`src/rtl/cpu_mem_responder.sv`:
```
// cpu_mem_responder
//   Memory-side responder for the accumulator CPU's main memory (DEPTH = 2**AW words
//   of DW bits). Serves one outstanding request at a time over valid/ready, including
//   indirect accesses where the effective address is fetched from the array first.
//
// Ports
//   clk_i        rising-edge clock
//   rst_i        synchronous, active-high reset
//   req_valid_i  request present
//   req_ready_o  responder can accept a request this cycle (IDLE only)
//   req_we_i     1 = write, 0 = read
//   req_ind_i    1 = indirect: effective address = mem[req_addr_i][AW-1:0]
//   req_addr_i   address operand
//   req_wdata_i  write data
//   rsp_valid_o  response present, held until rsp_ready_i
//   rsp_ready_i  initiator accepts response
//   rsp_data_o   read data, or the written data echoed as a write ack
//
// Configuration
//   CPU_MEM_INIT_EN defined: reset enters an init sweep that writes
//     mem[i] = i + INIT_OFFSET, one word per cycle, before the first request.
//   CPU_MEM_INIT_EN undefined: reset goes straight to IDLE; array is not initialised.

module cpu_mem_responder #(
    parameter int unsigned AW          = 5,
    parameter int unsigned DW          = 8,
    parameter int unsigned INIT_OFFSET = 3
) (
    input  logic          clk_i,
    input  logic          rst_i,
    input  logic          req_valid_i,
    output logic          req_ready_o,
    input  logic          req_we_i,
    input  logic          req_ind_i,
    input  logic [AW-1:0] req_addr_i,
    input  logic [DW-1:0] req_wdata_i,
    output logic          rsp_valid_o,
    input  logic          rsp_ready_i,
    output logic [DW-1:0] rsp_data_o
);

    localparam int unsigned Depth = 2 ** AW;

`ifdef CPU_MEM_INIT_EN
    localparam logic [2:0] StInit = 3'd0;
`endif
    localparam logic [2:0] StIdle = 3'd1;
    localparam logic [2:0] StPtr  = 3'd2;
    localparam logic [2:0] StAcc  = 3'd3;
    localparam logic [2:0] StRsp  = 3'd4;

`ifdef CPU_MEM_INIT_EN
    localparam logic [2:0] ResetState = StInit;
`else
    localparam logic [2:0] ResetState = StIdle;
`endif

    logic [2:0]    state_q, state_d;
    logic          we_q, we_d;
    logic [DW-1:0] wdata_q, wdata_d;
    // Holds the address operand on accept, then the dereferenced pointer after PTR,
    // so no separate operand register is needed.
    logic [AW-1:0] ea_q, ea_d;
    logic          rsp_valid_q, rsp_valid_d;
    logic [DW-1:0] rsp_data_q, rsp_data_d;

`ifdef CPU_MEM_INIT_EN
    logic [AW-1:0] cnt_q, cnt_d;
`endif

    logic [DW-1:0] mem_q [Depth];
    logic [DW-1:0] rd_word;
    logic          mem_we;
    logic [AW-1:0] mem_waddr;
    logic [DW-1:0] mem_wdata;

    assign rd_word = mem_q[ea_q];

    // Forced low while reset is asserted so nothing is accepted across a reset edge.
    assign req_ready_o = (state_q == StIdle) && !rst_i;
    assign rsp_valid_o = rsp_valid_q;
    assign rsp_data_o  = rsp_data_q;

    always_comb begin
        state_d     = state_q;
        we_d        = we_q;
        wdata_d     = wdata_q;
        ea_d        = ea_q;
        rsp_valid_d = rsp_valid_q;
        rsp_data_d  = rsp_data_q;
        mem_we      = 1'b0;
        mem_waddr   = ea_q;
        mem_wdata   = wdata_q;
`ifdef CPU_MEM_INIT_EN
        cnt_d       = cnt_q;
`endif

        unique case (state_q)
`ifdef CPU_MEM_INIT_EN
            StInit: begin
                mem_we    = 1'b1;
                mem_waddr = cnt_q;
                mem_wdata = DW'(cnt_q) + DW'(INIT_OFFSET);
                cnt_d     = cnt_q + AW'(1);
                if (cnt_q == AW'(Depth - 1)) begin
                    state_d = StIdle;
                end
            end
`endif
            StIdle: begin
                if (req_valid_i) begin
                    we_d    = req_we_i;
                    wdata_d = req_wdata_i;
                    ea_d    = req_addr_i;
                    state_d = req_ind_i ? StPtr : StAcc;
                end
            end
            StPtr: begin
                // Upper DW-AW pointer bits are dropped, so pointers wrap in the array.
                ea_d    = rd_word[AW-1:0];
                state_d = StAcc;
            end
            StAcc: begin
                rsp_valid_d = 1'b1;
                state_d     = StRsp;
                if (we_q) begin
                    mem_we     = 1'b1;
                    rsp_data_d = wdata_q;
                end else begin
                    rsp_data_d = rd_word;
                end
            end
            StRsp: begin
                if (rsp_ready_i) begin
                    rsp_valid_d = 1'b0;
                    state_d     = StIdle;
                end
            end
            default: state_d = StIdle;
        endcase
    end

    always_ff @(posedge clk_i) begin
        if (rst_i) begin
            state_q     <= ResetState;
            we_q        <= 1'b0;
            wdata_q     <= '0;
            ea_q        <= '0;
            rsp_valid_q <= 1'b0;
            rsp_data_q  <= '0;
        end else begin
            state_q     <= state_d;
            we_q        <= we_d;
            wdata_q     <= wdata_d;
            ea_q        <= ea_d;
            rsp_valid_q <= rsp_valid_d;
            rsp_data_q  <= rsp_data_d;
        end
    end

`ifdef CPU_MEM_INIT_EN
    always_ff @(posedge clk_i) begin
        if (rst_i) begin
            cnt_q <= '0;
        end else begin
            cnt_q <= cnt_d;
        end
    end
`endif

    // Array has no reset; a write pending at a reset edge is discarded.
    always_ff @(posedge clk_i) begin
        if (mem_we && !rst_i) begin
            mem_q[mem_waddr] <= mem_wdata;
        end
    end

endmodule
```
`config.mk`:
```
export PLATFORM = ihp-sg13g2
export DESIGN_NAME = cpu_mem_responder
export DESIGN_NICKNAME = d
export VERILOG_FILES = /design/src/rtl/cpu_mem_responder.sv
export SDC_FILE = /design/constraint.sdc
export NUM_CORES = 1
export LEC_CHECK = 0
export BUFFER_PORTS_ARGS = -buffer_cell sg13g2_buf_2
export CORE_ASPECT_RATIO = 0.9
export CORE_MARGIN = 20
export CORE_UTILIZATION = 66
export DETAILED_ROUTE_END_ITERATION = 8
export PLACE_DENSITY_LB_ADDON = 0.15
export SLEW_MARGIN = 20
export SYNTH_ARGS = -nofsm -noshare
export SYNTH_HDL_FRONTEND = slang
export SYNTH_SLANG_ARGS = --single-unit
```
`constraint.sdc`:
```
create_clock -name clk_i -period 2.3 [get_ports clk_i]
set_input_delay 0.23 -clock clk_i [delete_from_list [all_inputs] [get_ports clk_i]]
set_output_delay 0.23 -clock clk_i [all_outputs]
set_load 0.01 [all_outputs]
```
==> impl_metrics.py, run 1 <==
metrics = {
    "die": {
        "coreArea_mm2": 0.0375,
        "die_w_um": 247,
        "taps": 0,
        "rows": 48,
        "pin_count": 29,
        "start_util_pct": 68.0,
        "dieHeight_um": 227,
        "design.die.area_mm2": 0.0561,
    },
    "yosys": {
        "synth_top_cell_by_area": "dfrbpq_1",
        "mappedNetlistArea_mm2": 0.0255,
        "synth-seq-cells": 287,
        "synth_top_area_share_pct": 55.1,
        "netlist_top_cells_area": "dfrbpq_1, mux2_1, mux4_1",
        "ys.flop_type": "dfrbpq_1",
        "synth_cell_types": 31,
        "yosys_warnings": 1,
        "ys_seq_area_share_pct": 55.1,
        "yosysMostFrequentCell": "mux2_1",
        "avgSynthCellArea_um2": 23.2,
        "synth_common_cells": "mux2_1, dfrbpq_1, o21ai_1",
        "post_synth_inst_count": 1100,
    },
    "layout": {
        "layout.nets": 1490,
        "syn_to_final_growth_pct": 15.4,
        "drive_above_1_share_pct": 6.92,
        "multi_input_area_mm2": 0.0100,
        "ff_latch_area_mm2": 0.0141,
        "final_util_pct": 78.5,
        "n_antenna_cell": 0,
        "fillerInstances": 1353,
    },
    "cts": {
        "cts_tree": "done",
        "root_buffer": "buf_8",
        "post_cts_resized": 0,
        "htreeDepth": 3,
        "cts_inserted_buffers": 45,
        "clkLatencyLatePin_ps": 310,
        "path_clk_slew_ps": 30,
        "cts.sinks": 287,
        "postCtsSetupBuffers": 0,
        "clockBufferDepth": 3,
        "cts_hold_buf": 0,
    },
    "timing": {
        "timing.slew.headroom_pct": 79.8,
        "tns_ps": 0,
        "hold_viol_final": 0,
        "worstMarginPinSlew_ps": 507,
        "rsz0062_at_grt": "false",
        "fmax_mhz": 543,
        "fin_crit_ps": 1840,
        "fin_ws_ps": 460,
        "skew_ps": 9.08,
        "setup_viol": 0,
        "drv_fanout": 0,
        "fin_crit_sh_pct": 80.0,
        "slew_viol_final": 0,
    },
    "critical_path": {
        "crit_type": "reg -> reg",
        "worstPathMaxFanout": 8,
        "critical_path.startpoint_type": "register",
        "reg2regPathDepth": 8,
        "r2r_setup_slack_ps": 460,
        "worstPathArrival_ps": 2020,
        "worst_setup_path_end_kind": "register",
        "required_ps": 2480,
    },
    "route": {
        "wl_metal3_um": 20400,
        "metal4_length_um": 1430,
        "vias": 8921,
        "firstDrtPassIters": 5,
        "wl_per_cell_um": 30.5,
        "via_per_inst": 6.05,
        "drtIter0Drc": 367,
        "drc": 0,
        "wl_metal2_um": 23100,
        "ant_nets": 0,
        "drt-total-wl_um": 44900,
    },
    "power_and_ir_drop": {
        "power_density_mw_per_mm2": 401,
        "power.leakage_nw": 715,
        "ir_worst_vdd_uv": 4670,
    },
    "worst_hold_path": {
        "hold_depth": 3,
        "hp-class": "in -> reg",
    },
    "global_route": {
        "grt_start_max_net_pins": 9,
        "grt_pass1_vias": 9350,
        "grt_util_all_layers_pct": 10.6,
        "grt_first_pass_wirelength_um": 68400,
        "grt_overflow": 0,
        "antenna_found_initial": 0,
    },
    "placed_design": {
        "io_buffers": 28,
        "gp_congestion": 0.486,
        "dpl.hpwl_um": 33200,
        "place_ws_ps": 537,
    },
    "run": {
        "cap_violations": 0,
    },
    "outcome": {
        "status": "completed",
    },
}
-- final timing paths --
path | endpoint | start
min reg2reg | rsp_valid_o | rsp_valid_o
max reg2reg | mem_q[1][7] | state_q[2]
max | mem_q[1][7] | state_q[2]
min | mem_wdata[5] | req_wdata_i[5]
-- per-layer routing --
layer	share of wire (%)	GRT usage, %
Metal4	3.2	0.328
Metal2	51	25.4
Metal3	45	17.4
Metal5	0.024	0
-- logic make-up (layout without fill, tap and decap cells) --
family | after synthesis | count (layout) | share of synthesized area (%)
buffers and inverters | 126 | 214 | 5.63
DFF | 287 | 287 | 55.1
AOI/OAI and AO/OA | 137 | 137 | 5.10
other | 1 | 287 | 0.0284
muxes | 330 | 330 | 26.1
and+or+nand+nor | 219 | 219 | 8.09
-- registers in the layout, indices dropped and copies added, names as in the netlist, named ones only --
name and count:
mem_q 256, mem_wdata 8, rsp_data_o 8, ea_q 5, state_q 3, rsp_valid_o 1
we_q 1
-- worst max-delay path: stages (launching register included) --
cell	delay [ps]
dfrbpq_1	210
nand2b_2	150
nor2_2	90
nand4_1	140
buf_1	190
buf_1	240
nor4_2	150
buf_1	300
mux2_1	240
-- power by group --
part           switching [W]  internal [W]  total (W)
Sequential         0.0000535       0.00683    0.00688
Combinational       0.000415      0.000293   0.000708
Clock                0.00143       0.00281    0.00424
Total                0.00190       0.00993     0.0118
-- per-stage QoR --
| stage | cells | hold slack (ps) | power, W | area, um^2 |
|---|---|---|---|---|
| 6_report | 1474 | 102 | 0.0118 | 29500 |
| 5_1_grt | 1474 | 66.4 | 0.0121 | 29500 |
| 4_1_cts | 1474 | 80.1 | 0.0118 | 29500 |
| 3_5_place_dp | 1424 | 303 | 0.00762 | 27400 |
| 3_3_place_gp | 1424 | 297 | 0.00761 | 27400 |
| 2_1_floorplan | 1386 | 297 | 0.00745 | 27600 |
-- cells in the final DEF (no fill, tap or decap), types with 4 or more instances in the layout --
| master | count |
|---|---|
| nor4_2 | 4 |
| nor3_1 | 7 |
| nand2b_1 | 93 |
| a21oi_1 | 19 |
| and2_1 | 7 |
| buf_8 | 10 |
| nand2_1 | 35 |
| tiehi | 287 |
| buf_2 | 34 |
| o21ai_1 | 101 |
| nand3b_1 | 4 |
| nand4_1 | 5 |
| a22oi_1 | 5 |
| or2_1 | 5 |
| mux2_1 | 296 |
| a221oi_1 | 4 |
| nor2b_1 | 10 |
| mux4_1 | 34 |
| dfrbpq_1 | 287 |
| buf_1 | 121 |
| inv_1 | 7 |
| nor2_1 | 13 |
| buf_16 | 40 |
| a21o_1 | 8 |
| nor3_2 | 10 |
| nand3_1 | 20 |
-- cell type report --
cell class / count / share of cell area, %
sequential: 287 / 47.7
multi-input combinational: 686 / 34.0
tie: 287 / 7.07
clock buffer: 49 / 6.87
timing repair buffer: 158 / 4.20
inverter: 6 / 0.111
clock inverter: 1 / 0.0185
(Power assumes the default switching activity.)
==> run 2: changes to the inputs <==
--- a/config.mk
+++ b/config.mk
@@ -5,10 +5,11 @@
 export SDC_FILE = /design/constraint.sdc
 export NUM_CORES = 1
 export LEC_CHECK = 0
+export ABC_AREA = 1
 export BUFFER_PORTS_ARGS = -buffer_cell sg13g2_buf_2
 export CORE_ASPECT_RATIO = 0.9
 export CORE_MARGIN = 20
-export CORE_UTILIZATION = 66
+export CORE_UTILIZATION = 56
 export DETAILED_ROUTE_END_ITERATION = 8
 export PLACE_DENSITY_LB_ADDON = 0.15
 export SLEW_MARGIN = 20
==> constraint.sdc (replaced) <==
create_clock -name clk_i -period 1.65 [get_ports clk_i]
set_input_delay 0.165 -clock clk_i [delete_from_list [all_inputs] [get_ports clk_i]]
set_output_delay 0.165 -clock clk_i [all_outputs]
set_load 0.01 [all_outputs]
==> impl_metrics.py, run 2 <==
metrics = {
    "outcome": {
        "status": "completed",
    },
    "layout": {
        "fillerInstances": 2282,
        "layout.nets": 2100,
        "final_area_mm2": 0.0302,
        "largest_register_ffs": 256,
        "drive_above_1_share_pct": 6.48,
        "final_cell_mix": "nand2_1, dfrbpq_1, tiehi, o21ai_1, nand3_1",
        "layout_commonest_cell": "nand2_1",
        "syn_to_final_growth_pct": 17.6,
        "regMostFlops": "mem_q",
        "n_antenna_cell": 0,
    },
    "global_route": {
        "grt_start_max_net_pins": 9,
        "antenna_found_initial": 0,
        "grt_util_all_layers_pct": 10.6,
        "grt_overflow": 0,
        "grt_pass1_vias": 11900,
        "grt_first_pass_wirelength_um": 81200,
    },
    "timing": {
        "fin_crit_ps": 1530,
        "timing.slew.headroom_pct": 83.2,
        "slew_viol_final": 0,
        "tns_ps": 0,
        "skew_ps": 10.4,
        "fin_ws_ps": 115,
        "worstMarginPinSlew_ps": 421,
        "fmax_mhz": 652,
        "hold_viol_final": 0,
        "fin_crit_sh_pct": 93.0,
        "timing.hold.ws_ps": 34.2,
        "setup_viol": 0,
        "rsz0062_at_grt": "false",
        "drv_fanout": 0,
    },
    "power_and_ir_drop": {
        "switching_share_pct": 18.1,
        "ir_worst_vdd_uv": 14000,
        "power.leakage_nw": 1080,
        "clock_power_share_pct": 35.1,
        "comb_power_share_pct": 8.0,
        "switchingPower_w": 0.00308,
        "internal-power_w": 0.0139,
        "pwr-share-seq_pct": 56.9,
        "power_density_mw_per_mm2": 562,
    },
    "placed_design": {
        "place_ws_ps": 105,
        "gp_congestion": 0.469,
        "placed_area_mm2": 0.0282,
        "io_buffers": 28,
        "dpl.hpwl_um": 40000,
    },
    "critical_path": {
        "crit_type": "reg -> reg",
        "worstPathArrival_ps": 1700,
        "worstPathMaxFanout": 8,
        "required_ps": 1820,
        "reg2regPathDepth": 9,
        "worst_setup_path_end_kind": "register",
        "critical_path.startpoint_type": "register",
        "critPathSlowestCell": "nand3_1",
        "slowest_delay_ps": 310,
        "cp_common_cell": "inv_4",
        "path_cells": "inv_4, nand2_2, nor2_2, inv_4, nor4_2, buf_1, nand3_1, buf_2, o21ai_1",
    },
    "worst_hold_path": {
        "hold_depth": 2,
        "hp-class": "in -> reg",
    },
    "die": {
        "taps": 0,
        "pin_count": 29,
        "design.die.area_mm2": 0.0647,
        "die_w_um": 266,
        "rows": 53,
        "dieHeight_um": 243,
        "start_util_pct": 56.9,
        "coreArea_mm2": 0.0452,
    },
    "cts": {
        "root_buffer": "buf_8",
        "clockBufferDepth": 3,
        "clkLatencyLatePin_ps": 310,
        "path_clk_slew_ps": 20,
        "cts.sinks": 287,
        "cts_inserted_buffers": 45,
        "htreeDepth": 3,
        "cts_tree": "done",
    },
    "route": {
        "wl_per_cell_um": 25.0,
        "drtIter0Drc": 698,
        "via_per_inst": 5.79,
        "vias": 12100,
        "ant_nets": 0,
        "drc": 0,
        "firstDrtPassIters": 5,
        "drt-total-wl_um": 52100,
    },
    "yosys": {
        "mappedNetlistArea_mm2": 0.0257,
        "post_synth_inst_count": 1636,
        "ys.flop_type": "dfrbpq_1",
        "synth_top_cell_by_area": "dfrbpq_1",
        "yosys_warnings": 1,
        "avgSynthCellArea_um2": 15.7,
        "ys_seq_area_share_pct": 54.7,
        "synth_top_area_share_pct": 54.7,
        "netlist_top_cells_area": "dfrbpq_1, nand2_1, o21ai_1",
        "synth_cell_types": 27,
        "synth-seq-cells": 287,
        "synth_common_cells": "nand2_1, dfrbpq_1, o21ai_1",
        "yosysMostFrequentCell": "nand2_1",
    },
    "run": {
        "cap_violations": 0,
    },
}
==> run 2: logic make-up after synthesis <==
group	count (synthesis)	share of synthesized area, %
compound gates	351	12.5
buf+inv	196	7.95
flops	287	54.7
simple gates	801	24.8
other cells	1	0.0282
==> run 2: metal layers <==
layer | vias to the layer above | GRT usage [%] | wire length, um | part of all wire (%)
Metal2 | 5495 | 26.2 | 27100 | 52
Metal1 | 6240 | - | - | -
Metal5 | - | 0 | 9 | 0.017
Metal3 | 320 | 17.0 | 22900 | 44
Metal4 | 5 | 0.349 | 2100 | 4.0
==> run 2: repair_timing <==
| item | 4_1_cts | 5_1_grt |
|---|---|---|
| endpoints found under the hold margin | 0 | 0 |
| hold buffers | 0 | 0 |
| setup buffers | 0 | 2 |
| setup endpoints to repair | 0 | 14 |
| resized for setup | 0 | 7 |
==> run 2: worst paths after layout <==
kind | from | endpoint | slack (ps)
worst max-delay path | state_q[2] | mem_q[18][1] | 120
worst min register to register | mem_q[27][1] | mem_q[27][1] | 290
worst min-delay path | rst_i | state_q[2] | 30
worst max register to register | state_q[2] | mem_q[18][1] | 120
==> run 2: final cells by class <==
type                    instances  area [um^2]  area share (%)
multi-input cells            1152         9590            31.7
flip-flops and latches        287        14100            46.5
clock inverters                 1         5.44          0.0180
clock buffers                  49         2030            6.71
inverters                      42          245           0.811
tie cells                     287         2080            6.89
repair buffers                266         2200            7.30
==> run 2: per-stage QoR <==
step / power, W / util [%] / cells
global placement: 0.0111 / 62.3 / 2032
finish: 0.0170 / 66.9 / 2084
CTS: 0.0170 / 66.8 / 2082
floorplan: 0.0105 / - / 1922
global route: 0.0174 / 66.9 / 2084
detailed placement: 0.0111 / 62.3 / 2032
==> run 2: worst max-delay path, delay by kind of cell (launching register included) <==
| family | cells | cell delay [ps] |
|---|---|---|
| AO/OA/AOI/OAI | 1 | 110 |
| buffers and inverters | 4 | 510 |
| flip-flops | 1 | 200 |
| AND/OR/NAND/NOR | 4 | 560 |
==> run 2: power groups by stage <==
| stage | registers, W | clock network, W | logic, W |
|---|---|---|---|
| after CTS | 0.00967 | 0.00598 | 0.00134 |
| final | 0.00967 | 0.00596 | 0.00136 |
| after global routing | 0.00967 | 0.00623 | 0.00151 |
| after global placement | 0.00974 | 0 | 0.00132 |
| after detailed placement | 0.00974 | 0 | 0.00133 |
| after floorplan | 0.00972 | 0 | 0.000794 |
